## src/rtl/mem_addr_pkg.sv

```systemverilog
// Shared types and defaults for the memory-address unit.
// Holds the vector-fetch state encoding and the default vector-table geometry.
package mem_addr_pkg;

  typedef enum logic [1:0] {
    IDLE = 2'd0,
    WAIT = 2'd1,
    DONE = 2'd2
  } state_t;

  localparam int DEF_VEC_BASE = 253;
  localparam int DEF_VEC_W    = 8;

endpackage

```

## src/rtl/addr_src_mux.sv

```systemverilog
// Parametrised one-level address-source mux.
// A select value that names no existing source yields all zeros.
module addr_src_mux #(
  parameter int N_SRC = 4,
  parameter int WIDTH = 32,
  parameter int SEL_W = $clog2(N_SRC)
) (
  input  logic [SEL_W-1:0]       sel,
  input  logic [N_SRC*WIDTH-1:0] data,
  output logic [WIDTH-1:0]       out
);

  always_comb begin
    out = '0;
    for (int i = 0; i < N_SRC; i++) begin
      if (sel == SEL_W'(i)) out = data[i*WIDTH +: WIDTH];
    end
  end

endmodule

```

## src/rtl/mem_addr_unit.sv

```systemverilog
// Memory-address unit: selects the normal memory address from the datapath
// sources and sequences the multicycle exception-vector fetch.
module mem_addr_unit
  import mem_addr_pkg::*;
#(
  parameter int WIDTH    = 32,
  parameter int N_SRC    = 4,
  parameter int N_CAUSE  = 3,
  parameter int VEC_BASE = DEF_VEC_BASE,
  parameter int VEC_W    = DEF_VEC_W,
  parameter int MEM_LAT  = 1
) (
  input  logic                           clk,
  input  logic                           reset,
  input  logic [$clog2(N_SRC)-1:0]       src_sel,
  input  logic [N_SRC*WIDTH-1:0]         src_data,
  input  logic                           exc_req,
  input  logic [$clog2(N_CAUSE+1)-1:0]   exc_cause,
  input  logic [WIDTH-1:0]               mem_rdata,
  output logic [WIDTH-1:0]               mem_addr,
  output logic                           exc_busy,
  output logic                           exc_done,
  output logic                           exc_illegal,
  output logic [WIDTH-1:0]               handler_addr,
  output logic [$clog2(N_CAUSE+1)-1:0]   cause_q
);

  localparam int SEL_W   = $clog2(N_SRC);
  localparam int CAUSE_W = $clog2(N_CAUSE+1);
  localparam logic [CAUSE_W-1:0] CAUSE_LIM = CAUSE_W'(N_CAUSE);

  state_t             state;
  logic [2:0]         cnt;
  logic               illegal_q;
  logic [WIDTH-1:0]   mux_addr;
  logic [WIDTH-1:0]   vec_addr;
  logic               unused_rdata;

  addr_src_mux #(
    .N_SRC (N_SRC),
    .WIDTH (WIDTH),
    .SEL_W (SEL_W)
  ) u_src_mux (
    .sel  (src_sel),
    .data (src_data),
    .out  (mux_addr)
  );

  // Only the low VEC_W bits of a table entry carry the handler address.
  assign unused_rdata = ^mem_rdata;

  assign vec_addr = WIDTH'(VEC_BASE) + WIDTH'(cause_q);
  assign mem_addr = (state == IDLE) ? mux_addr : vec_addr;

  assign exc_busy    = (state != IDLE);
  assign exc_done    = (state == DONE);
  assign exc_illegal = illegal_q;

  // cnt counts remaining wait cycles; the entry is captured when it reaches zero.
  always_ff @(posedge clk or posedge reset) begin
    if (reset) begin
      state        <= IDLE;
      cnt          <= 3'd0;
      handler_addr <= '0;
      cause_q      <= '0;
      illegal_q    <= 1'b0;
    end else begin
      illegal_q <= 1'b0;
      case (state)
        IDLE: begin
          if (exc_req) begin
            if (exc_cause < CAUSE_LIM) begin
              cause_q <= exc_cause;
              cnt     <= 3'(MEM_LAT);
              state   <= WAIT;
            end else begin
              illegal_q <= 1'b1;
            end
          end
        end
        WAIT: begin
          if (cnt == 3'd0) begin
            handler_addr <= WIDTH'(mem_rdata[VEC_W-1:0]);
            state        <= DONE;
          end else begin
            cnt <= cnt - 3'd1;
          end
        end
        DONE:    state <= IDLE;
        default: state <= IDLE;
      endcase
    end
  end

endmodule
```

## config.mk

```make
export PLATFORM = ihp-sg13g2
export DESIGN_NAME = mem_addr_unit
export DESIGN_NICKNAME = d
export VERILOG_FILES = /design/src/rtl/mem_addr_pkg.sv /design/src/rtl/addr_src_mux.sv /design/src/rtl/mem_addr_unit.sv
export SDC_FILE = /design/constraint.sdc
export NUM_CORES = 1
export LEC_CHECK = 0
export BUFFER_PORTS_ARGS = -buffer_cell sg13g2_buf_2
export CAP_MARGIN = 5
export CELL_PAD_IN_SITES_DETAIL_PLACEMENT = 1
export CELL_PAD_IN_SITES_GLOBAL_PLACEMENT = 1
export CORE_ASPECT_RATIO = 1.4
export CORE_UTILIZATION = 28
export DETAILED_ROUTE_END_ITERATION = 6
export PLACE_DENSITY_LB_ADDON = 0.1
export SYNTH_ARGS = -nofsm -noshare
export SYNTH_HDL_FRONTEND = slang
export SYNTH_SLANG_ARGS = --single-unit
```

## constraint.sdc

```tcl
create_clock -name clk -period 2.2 [get_ports clk]
set_input_delay 0.11 -clock clk [delete_from_list [all_inputs] [get_ports clk]]
set_output_delay 0.11 -clock clk [all_outputs]
set_load 0.05 [all_outputs]
```

==> impl_metrics.env, run 1 <==
export IMPL_slew_violations=0
export IMPL_overflow=0
export IMPL_htree_levels=2
export IMPL_wl_mm=11.87
export IMPL_io_pins=236
export IMPL_max_stage_delay_ns=0.22
export IMPL_use_metal3_pct=11.82
export IMPL_tns_ns=0
export IMPL_max_freq_ghz=0.6931
export IMPL_cts_root_buf="buf_4"
export IMPL_place_area_mm2=0.004792
export IMPL_min_path_cells=3
export IMPL_reg2reg_from="state[0]"
export IMPL_yosysWarnings=1
export IMPL_hold_class="input pin to flop"
export IMPL_worstHoldStart="exc_cause[0]"
export IMPL_place_congestion=0.6250
export IMPL_syn2layout_area_growth_pct=48.04
export IMPL_die_w_um=126.6
export IMPL_ant_nets=0
export IMPL_drtIter0Drc=52
export IMPL_grt_busiest_layer="Metal2"
export IMPL_layout_drive_gt1_share_pct=54.60
export IMPL_tap_cells=0
export IMPL_cts_setup_buffers=0
export IMPL_ys_seq_area_share_pct=23.85
export IMPL_ir_worst_vdd_mv=2.868
export IMPL_drtPass1Iterations=4
export IMPL_cp_start_kind="flop"
export IMPL_rr_endpoint="handler_addr[4]"
export IMPL_fanout_violations=0
export IMPL_path_class="flop to output pin"
export IMPL_ys_ff_latch=16
export IMPL_internal_power_mw=1.186
export IMPL_metal4_usage_pct=0.1604
export IMPL_rows=33
export IMPL_setup_viol=0
export IMPL_status="complete, no violations"
export IMPL_rr_worst_depth=4
export IMPL_p_sw_mw=1.199
export IMPL_cp_data_arrival_time_ns=1.33
export IMPL_initial_core_util_pct=28.88
export IMPL_skew_ns=0.001347
export IMPL_hold_violations=0
export IMPL_cts_tree="built"
export IMPL_holdPathEnd="exc_illegal"
export IMPL_num_vias=1772
export IMPL_grt_use_metal2_pct=18.79
export IMPL_critPathSlowestCell="dfrbpq_1"
export IMPL_syn_inst=163
export IMPL_powerDensity_mw_per_mm2=490.5
export IMPL_numCtsBuffers=5
export IMPL_worst_pin_slew_ns=0.3919
export IMPL_cts_hold_buf=0
export IMPL_timing_final_crit_share_pct=65.58
export IMPL_regToRegSetupSlack_ns=1.21
export IMPL_period_needed_ns=1.443
export IMPL_io_buffers=187
export IMPL_clk_latency_ns=0.18
export IMPL_leakage_nw=404.9
export IMPL_diodes=0
export IMPL_max_slew_margin_pct=84.37
export IMPL_cts_sinks=16
export IMPL_die_area_mm2=0.02065
export IMPL_rsz0062_at_grt="false"
export IMPL_path_common_cell="buf_1"
export IMPL_p_sw_share_pct=50.27
export IMPL_grt_usage_pct=7.488
export IMPL_power_frac_clock_pct=6.0
export IMPL_wl_per_cell_um=33.06
export IMPL_worstPathMaxFanout=8
export IMPL_drcViolationCount=0
export IMPL_die_h_um=163.2
export IMPL_crit_required_ns=2.09
export IMPL_maxCapViolations=0
export IMPL_post_synth_num_cell_types=28
export IMPL_cts_clk_slew_worst_paths_ns=0.03
export IMPL_p_comb_share_pct=68.2
export IMPL_fin_nets=528
export IMPL_grt_pass1_wl_mm=16.54
export IMPL_grt_max_degree=9
export IMPL_cts_buffer_depth=2
export IMPL_p_seq_share_pct=25.7
export IMPL_critPathCaptureType="output pin"
export IMPL_design_area_mm2=0.004864
export IMPL_antenna_found_initial=0
export IMPL_coreArea_mm2=0.01138
export IMPL_cts_resized=0
export IMPL_avgSynthCellArea_um2=20.16
export IMPL_path_cells="nor2_2, buf_1, buf_1, buf_1, and2_1, buf_2"
export IMPL_place_hpwl_mm=10.85
export IMPL_netlist_area_mm2=0.003286
export IMPL_viasPerCell=4.936
export IMPL_grt_pass1_vias=2107
-- how the worst max path moves through the flow --
| stage | from | end | slack [ns] | depth (start not counted) |
|---|---|---|---|---|
| 6_report | state[0] | mem_addr[29] | 0.76 | 6 |
| 5_1_grt | state[0] | mem_addr[27] | 0.62 | 6 |
| 4_1_cts | state[0] | mem_addr[29] | 0.72 | 6 |
| 3_5_place_dp | src_sel[1] | mem_addr[6] | 0.92 | 5 |
| 3_3_place_gp | src_sel[1] | mem_addr[6] | 0.93 | 5 |
| 2_1_floorplan | cause_q[0] | mem_addr[1] | 1.22 | 2 |
-- flip-flops by register name (all words and copies together) (netlist names) --
name	flops
state	2
cause_q	2
exc_illegal	1
handler_addr	8
cnt	3
-- synth_stat cells --
master	n	area, µm²
a21o_1	7	88.91
a21oi_1	1	9.072
a22oi_1	2	21.70
and2_1	25	226.8
and3_1	1	12.70
buf_1	24	174.2
buf_16	4	181.4
buf_2	3	27.22
buf_4	4	58.06
buf_8	2	47.17
dfrbpq_1	16	783.8
inv_1	6	32.66
mux2_1	8	145.2
mux4_1	32	1219
nand2_1	7	50.80
nand2_2	1	10.89
nand2b_1	1	9.072
nand3_1	4	36.29
nand4_1	1	10.89
nor2_1	2	14.52
nor2_2	1	10.89
nor2b_1	2	18.14
nor2b_2	1	12.70
nor3_2	1	16.33
o21ai_1	4	36.29
or2_1	1	9.072
tielo	1	7.258
xnor2_1	1	14.52
-- layout by cell type (no fill, tap or decap) --
cell type | Yosys | routed
a21o_1 | 7 | 7
a21oi_1 | 1 | 1
a22oi_1 | 2 | 2
and2_1 | 25 | 25
and3_1 | 1 | 1
buf_1 | 24 | 18
buf_2 | 3 | 187
buf_4 | 4 | 5
dfrbpq_1 | 16 | 16
inv_1 | 6 | 6
mux2_1 | 8 | 8
mux4_1 | 32 | 32
nand2_1 | 7 | 7
nand2_2 | 1 | 1
nand2b_1 | 1 | 1
nand3_1 | 4 | 4
nand4_1 | 1 | 1
nor2_1 | 2 | 2
nor2_2 | 1 | 1
nor2b_1 | 2 | 2
nor2b_2 | 1 | 1
nor3_2 | 1 | 1
o21ai_1 | 4 | 4
or2_1 | 1 | 1
tielo | 1 | 24
xnor2_1 | 1 | 1
-- kinds of logic (layout without fill, tap and decap cells) --
logic type	count (synthesis)	count (layout)	share of synthesized area [%]
xor gates and xnor gates	1	1	0.4418
muxes	40	40	41.52
buffers and inverters	43	216	15.85
DFF	16	16	23.85
AOI/OAI and AO/OA	14	14	4.747
and+or+nand+nor	48	48	13.36
other	1	24	0.2209
-- power groups by stage --
stage                     clock (mW)  combinational [mW]  sequential [mW]
after floorplan                    0                1.03            0.760
after detailed placement           0                1.64            0.619
after CTS                      0.148                1.64            0.616
after global routing           0.158                1.73            0.625
final                          0.144                1.63            0.614
after global placement             0                1.63            0.615
-- stage by stage --
| stage | std cells | utilization (%) | power, mW | hold WS, ns | worst slack, ns |
|---|---|---|---|---|---|
| 6_report | 359 | 42.76 | 2.386 | 0.1116 | 0.7572 |
| 3_5_place_dp | 354 | 42.12 | 2.261 | 0.2961 | 0.9217 |
| 3_3_place_gp | 354 | 42.12 | 2.243 | 0.2977 | 0.9301 |
| 5_1_grt | 359 | 42.76 | 2.511 | 0.1237 | 0.6151 |
| 4_1_cts | 359 | 42.76 | 2.409 | 0.1105 | 0.7223 |
| 2_1_floorplan | 186 | - | 1.794 | 0.2044 | 1.217 |
-- worst max-delay path: cells and delay by family (launching register included) --
family / cells / cell delay, ns
buffers and inverters: 4 / 0.70
and+or+nand+nor: 2 / 0.23
DFF: 1 / 0.22
-- layer usage --
layer   routed length [µm]  share of wire, %  vias up
Metal2                6606                56      768
Metal1                   -                 -      990
Metal3                5096                43       14
Metal5                   0                 0        -
Metal4                 164               1.4        0
-- final cells by class --
| type | count | area (µm²) |
|---|---|---|
| tie cells | 24 | 174.2 |
| flip-flops and latches | 16 | 783.8 |
| repair buffers | 205 | 1827 |
| clock buffers | 5 | 72.58 |
| inverters | 6 | 32.66 |
| multi-input cells | 103 | 1974 |
| fillers | 846 | 6512 |
Note: power is estimated with default switching activity, not from simulation.
==> inputs of run 2 (changes only) <==
--- a/config.mk
+++ b/config.mk
@@ -10,7 +10,7 @@
 export CELL_PAD_IN_SITES_DETAIL_PLACEMENT = 1
 export CELL_PAD_IN_SITES_GLOBAL_PLACEMENT = 1
 export CORE_ASPECT_RATIO = 1.4
-export CORE_UTILIZATION = 28
+export CORE_UTILIZATION = 26
 export DETAILED_ROUTE_END_ITERATION = 6
 export PLACE_DENSITY_LB_ADDON = 0.1
 export SYNTH_ARGS = -nofsm -noshare
==> constraint.sdc (replaced) <==
create_clock -name clk -period 1.39 [get_ports clk]
set_input_delay 0.0695 -clock clk [delete_from_list [all_inputs] [get_ports clk]]
set_output_delay 0.0695 -clock clk [all_outputs]
set_load 0.05 [all_outputs]
==> impl_metrics.env, run 2 (synthesized netlist as in run 1, its figures left out) <==
export IMPL_final_cells=360
export IMPL_viasPerCell=4.972
export IMPL_ir_worst_vdd_mv=8.669
export IMPL_tap_cells=0
export IMPL_skew_ns=0.0007130
export IMPL_largest_reg_flops=8
export IMPL_min_path_cells=3
export IMPL_reg2reg_from="state[0]"
export IMPL_worstPathMaxFanout=8
export IMPL_cts_buffer_depth=2
export IMPL_holdPathEnd="exc_illegal"
export IMPL_layout_commonest_cell="buf_2"
export IMPL_crit_family="buffers and inverters"
export IMPL_cts_root_buf="buf_4"
export IMPL_rr_endpoint="handler_addr[1]"
export IMPL_period_needed_ns=1.226
export IMPL_critPathSlowestCell="dfrbpq_1"
export IMPL_cts_sinks=16
export IMPL_reg_top3="handler_addr: 8 flops, cnt: 3 flops"
export IMPL_max_freq_ghz=0.8157
export IMPL_design_area_mm2=0.004879
export IMPL_rsz0062_at_grt="false"
export IMPL_grt_pass1_vias=2043
export IMPL_overflow=0
export IMPL_power_mw=3.785
export IMPL_dr_wl_metal4_um=49
export IMPL_rr_worst_depth=4
export IMPL_grt_pass1_wl_mm=16.96
export IMPL_crit_required_ns=1.32
export IMPL_num_vias=1790
export IMPL_die_area_mm2=0.02184
export IMPL_syn2layout_area_growth_pct=48.48
export IMPL_largest_register="handler_addr"
export IMPL_cp_data_arrival_time_ns=1.16
export IMPL_io_pins=236
export IMPL_wl_metal3_mm=5.242
export IMPL_cp_start_kind="flop"
export IMPL_max_slew_margin_pct=90.27
export IMPL_die_h_um=168.0
export IMPL_hold_violations=0
export IMPL_die_w_um=130.0
export IMPL_initial_core_util_pct=27.04
export IMPL_wl_mm=12.28
export IMPL_clk_latency_ns=0.18
export IMPL_place_hpwl_mm=11.10
export IMPL_worstHoldStart="exc_cause[0]"
export IMPL_cts_resized=0
export IMPL_wl_per_cell_um=34.12
export IMPL_leakage_nw=453.6
export IMPL_diodes=0
export IMPL_grt_usage_pct=7.348
export IMPL_powerDensity_mw_per_mm2=775.9
export IMPL_numCtsBuffers=5
export IMPL_place_congestion=0.6190
export IMPL_hold_class="input pin to flop"
export IMPL_setup_viol=0
export IMPL_io_buffers=187
export IMPL_antenna_found_initial=0
export IMPL_slew_violations=0
export IMPL_maxCapViolations=0
export IMPL_coreArea_mm2=0.01215
export IMPL_rows=34
export IMPL_path_class="flop to output pin"
export IMPL_path_cells="nor2_2, buf_1, buf_1, and2_1, buf_2"
export IMPL_ant_nets=0
export IMPL_status="complete, no violations"
export IMPL_path_buf_inv=3
export IMPL_place_area_mm2=0.004806
export IMPL_regToRegSetupSlack_ns=0.41
export IMPL_fin_nets=529
export IMPL_timing_final_crit_share_pct=88.20
export IMPL_drtIter0Drc=51
export IMPL_dp_cells=355
export IMPL_drcViolationCount=0
export IMPL_cts_clk_slew_worst_paths_ns=0.04
export IMPL_cts_hold_buf=0
export IMPL_layout_drive_gt1_share_pct=55.56
export IMPL_fanout_violations=0
export IMPL_path_common_cell="buf_1"
export IMPL_worst_pin_slew_ns=0.2440
export IMPL_critPathCaptureType="output pin"
export IMPL_cts_tree="built"
export IMPL_tns_ns=0
export IMPL_grt_max_degree=9
export IMPL_wl_metal2_mm=6.992
export IMPL_htree_levels=2
export IMPL_cts_setup_buffers=0
export IMPL_max_stage_delay_ns=0.22
export IMPL_final_cell_mix="buf_2, mux4_1, and2_1"
export IMPL_drtPass1Iterations=4
==> run 2: cell count changes in the layout (fill, tap and decap cells not counted) <==
| cell | change |
|---|---|
| buf_2 | +4 |
| buf_1 | -3 |
==> run 2: metal layers <==
| metal | vias up | part of all wire (%) | GRT usage [%] |
|---|---|---|---|
| Metal5 | - | 0 | 0 |
| Metal4 | 0 | 0.40 | 0 |
| Metal3 | 6 | 43 | 11.12 |
| Metal2 | 786 | 57 | 19.37 |
| Metal1 | 998 | - | - |
==> run 2: how the worst max path moves through the flow <==
stage / from / end / cells after the start
after floorplan: cause_q[0] / mem_addr[1] / 2
after global placement: state[0] / mem_addr[25] / 5
after detailed placement: state[0] / mem_addr[6] / 5
after CTS: state[0] / mem_addr[25] / 5
after global routing: state[0] / mem_addr[25] / 5
final: state[0] / mem_addr[28] / 5
==> run 2: worst register-to-register path: cells and delay by family (launching register included) <==
kind | cells | stage delay [ns]
simple gates | 2 | 0.26
buf+inv | 1 | 0.19
flops | 1 | 0.24
mux | 1 | 0.19
==> run 2: area by class of cell <==
type | count | area, µm²
tie | 24 | 174.2
multi-input combinational | 103 | 1974
fill | 888 | 7274
clock buffer | 5 | 72.58
timing repair buffer | 206 | 1842
inverter | 6 | 32.66
sequential | 16 | 783.8
==> run 2: power by group <==
part | internal, mW | switching [mW]
registers | 0.883 | 0.0917
logic | 0.868 | 1.71
clock network | 0.132 | 0.104
==> run 2: metrics by stage <==
step | hold slack (ns) | setup slack, ns | util (%)
3_3_place_gp | 0.2452 | 0.3435 | 39.55
4_1_cts | 0.05183 | 0.1330 | 40.15
3_5_place_dp | 0.2440 | 0.3358 | 39.55
6_report | 0.05156 | 0.1640 | 40.15
2_1_floorplan | 0.1639 | 0.4473 | -
5_1_grt | 0.05600 | 0.03629 | 40.15
==> inputs of run 3 (changes only) <==
--- a/config.mk
+++ b/config.mk
@@ -5,14 +5,17 @@
 export SDC_FILE = /design/constraint.sdc
 export NUM_CORES = 1
 export LEC_CHECK = 0
+export ABC_AREA = 1
 export BUFFER_PORTS_ARGS = -buffer_cell sg13g2_buf_2
 export CAP_MARGIN = 5
 export CELL_PAD_IN_SITES_DETAIL_PLACEMENT = 1
 export CELL_PAD_IN_SITES_GLOBAL_PLACEMENT = 1
 export CORE_ASPECT_RATIO = 1.4
-export CORE_UTILIZATION = 26
+export CORE_UTILIZATION = 23
 export DETAILED_ROUTE_END_ITERATION = 6
+export GPL_ROUTABILITY_DRIVEN = 0
 export PLACE_DENSITY_LB_ADDON = 0.1
+export REMOVE_ABC_BUFFERS = 1
 export SYNTH_ARGS = -nofsm -noshare
 export SYNTH_HDL_FRONTEND = slang
 export SYNTH_SLANG_ARGS = --single-unit
==> impl_metrics.env, run 3 <==
export IMPL_worstSetupStartpoint="state[0]"
export IMPL_worst_pin_slew_ns=0.2437
export IMPL_wl_per_cell_um=27.82
export IMPL_fin_util_pct=36.48
export IMPL_hold_class="input pin to flop"
export IMPL_largest_reg_flops=8
export IMPL_antenna_found_initial=0
export IMPL_cts_hold_buf=0
export IMPL_yosysWarnings=1
export IMPL_overflow=0
export IMPL_rsz0062_at_grt="false"
export IMPL_cts_sinks=16
export IMPL_powerDensity_mw_per_mm2=739.0
export IMPL_design_area_mm2=0.004884
export IMPL_final_cells=488
export IMPL_power_mw=3.609
export IMPL_io_pins=236
export IMPL_grt_pass1_vias=2556
export IMPL_p_sw_mw=1.923
export IMPL_worstPathMaxFanout=8
export IMPL_place_hpwl_mm=12.08
export IMPL_cts_setup_buffers=0
export IMPL_syn2layout_area_growth_pct=55.07
export IMPL_cp_endpoint="mem_addr[25]"
export IMPL_drtPass1Iterations=4
export IMPL_ir_worst_vdd_mv=5.911
export IMPL_netlist_area_mm2=0.003150
export IMPL_ys_ff_latch=16
export IMPL_die_h_um=173.5
export IMPL_hold_violations=0
export IMPL_cts_clk_slew_worst_paths_ns=0.04
export IMPL_leakage_nw=503.8
export IMPL_cp_data_arrival_time_ns=1.09
export IMPL_layout_setup_ws_ns=0.2293
export IMPL_layout_commonest_cell="buf_2"
export IMPL_die_area_mm2=0.02323
export IMPL_grt_pass1_wl_mm=19.42
export IMPL_crit_required_ns=1.32
export IMPL_rr_endpoint="cnt[0]"
export IMPL_drtIter0Drc=99
export IMPL_cts_tree="built"
export IMPL_rows=36
export IMPL_avgSynthCellArea_um2=11.05
export IMPL_grt_usage_pct=7.504
export IMPL_yosys_top_cells_area="dfrbpq_1, a22oi_1, nand2_1, a21oi_1, nor2b_1"
export IMPL_regToRegSetupSlack_ns=0.53
export IMPL_ys_flop_type="dfrbpq_1"
export IMPL_htree_levels=2
export IMPL_slew_violations=0
export IMPL_place_area_mm2=0.004812
export IMPL_internal_power_mw=1.686
export IMPL_setup_viol=0
export IMPL_yosys_area_top_type="dfrbpq_1"
export IMPL_period_needed_ns=1.161
export IMPL_coreArea_mm2=0.01339
export IMPL_ys_top_cells_by_count="a22oi_1, nand2_1, a21oi_1"
export IMPL_cts_root_buf="buf_4"
export IMPL_post_synth_num_cell_types=19
export IMPL_grt_max_degree=9
export IMPL_fanout_violations=0
export IMPL_cts_resized=0
export IMPL_maxCapViolations=0
export IMPL_p_comb_share_pct=66.2
export IMPL_dp_cells=483
export IMPL_ys_seq_area_share_pct=24.90
export IMPL_synth_most_common_cell="a22oi_1"
export IMPL_cts_buffer_depth=2
export IMPL_fin_nets=657
export IMPL_reg2reg_from="state[0]"
export IMPL_p_sw_share_pct=53.27
export IMPL_path_class="flop to output pin"
export IMPL_max_slew_margin_pct=90.28
export IMPL_post_place_ws_ns=0.3146
export IMPL_num_vias=2462
export IMPL_timing_final_crit_share_pct=83.50
export IMPL_numCtsBuffers=5
export IMPL_tap_cells=0
export IMPL_die_w_um=133.9
export IMPL_cp_start_kind="flop"
export IMPL_drcViolationCount=0
export IMPL_io_buffers=187
export IMPL_yosysTopAreaCellShare_pct=24.90
export IMPL_max_freq_ghz=0.8616
export IMPL_power_frac_clock_pct=6.7
export IMPL_skew_ns=0.003415
export IMPL_largest_register="handler_addr"
export IMPL_final_cell_mix="buf_2, a22oi_1, nand2_1"
export IMPL_rr_worst_depth=5
export IMPL_tns_ns=0
export IMPL_layout_drive_gt1_share_pct=42.21
export IMPL_diodes=0
export IMPL_syn_inst=285
export IMPL_holdWs_ns=0.05952
export IMPL_ant_nets=0
export IMPL_clk_latency_ns=0.18
export IMPL_wl_mm=13.58
export IMPL_p_seq_share_pct=27.1
export IMPL_viasPerCell=5.045
export IMPL_status="complete, no violations"
export IMPL_critPathCaptureType="output pin"
export IMPL_reg_top3="handler_addr: 8 flops, cnt: 3 flops"
export IMPL_initial_core_util_pct=23.52
-- run 3: layout make-up --
class                      count  area (µm²)
sequential                    16       783.8
timing repair buffer         213        1885
inverter                      29       161.5
fill                        1106        8506
tie                           24       174.2
multi-input combinational    201        1807
clock buffer                   5       72.58
-- run 3: worst max-delay path, cell delays in order (launching register included) --
cell      delay, ns
dfrbpq_1       0.20
nor2_2         0.11
inv_1          0.14
buf_1          0.18
a21oi_1        0.10
buf_2          0.18
-- run 3: cell families after synthesis --
group / Yosys count / synth area share, %
buffers and inverters: 67 / 17.52
flip-flops: 16 / 24.90
other: 1 / 0.2305
AND/OR/NAND/NOR: 118 / 30.83
AO/OA/AOI/OAI: 83 / 26.51
-- run 3: worst min-delay path by stage --
stage	start	endpoint	slack (ns)	depth (start not counted)
floorplan	exc_cause[0]	exc_illegal	0.17	2
global placement	mem_rdata[2]	handler_addr[2]	0.24	3
detailed placement	mem_rdata[5]	handler_addr[5]	0.25	3
CTS	mem_rdata[4]	handler_addr[4]	0.06	3
global route	mem_rdata[2]	handler_addr[2]	0.06	3
finish	mem_rdata[5]	handler_addr[5]	0.06	3
-- run 3: power groups by stage --
stage / Clock [mW] / Sequential [mW] / Combinational, mW
5_1_grt: 0.268 / 0.999 / 2.57
4_1_cts: 0.247 / 0.985 / 2.42
6_report: 0.241 / 0.980 / 2.39
2_1_floorplan: 0 / 1.20 / 1.35
3_5_place_dp: 0 / 0.990 / 2.41
3_3_place_gp: 0 / 0.985 / 2.41
-- run 3: routing by layer --
metal | wire [µm] | GRT usage [%] | vias up
Metal1 | - | - | 1334
Metal2 | 7186 | 18.68 | 1104
Metal3 | 6296 | 11.99 | 24
Metal4 | 92 | 0 | 0
Metal5 | 0 | 0 | -
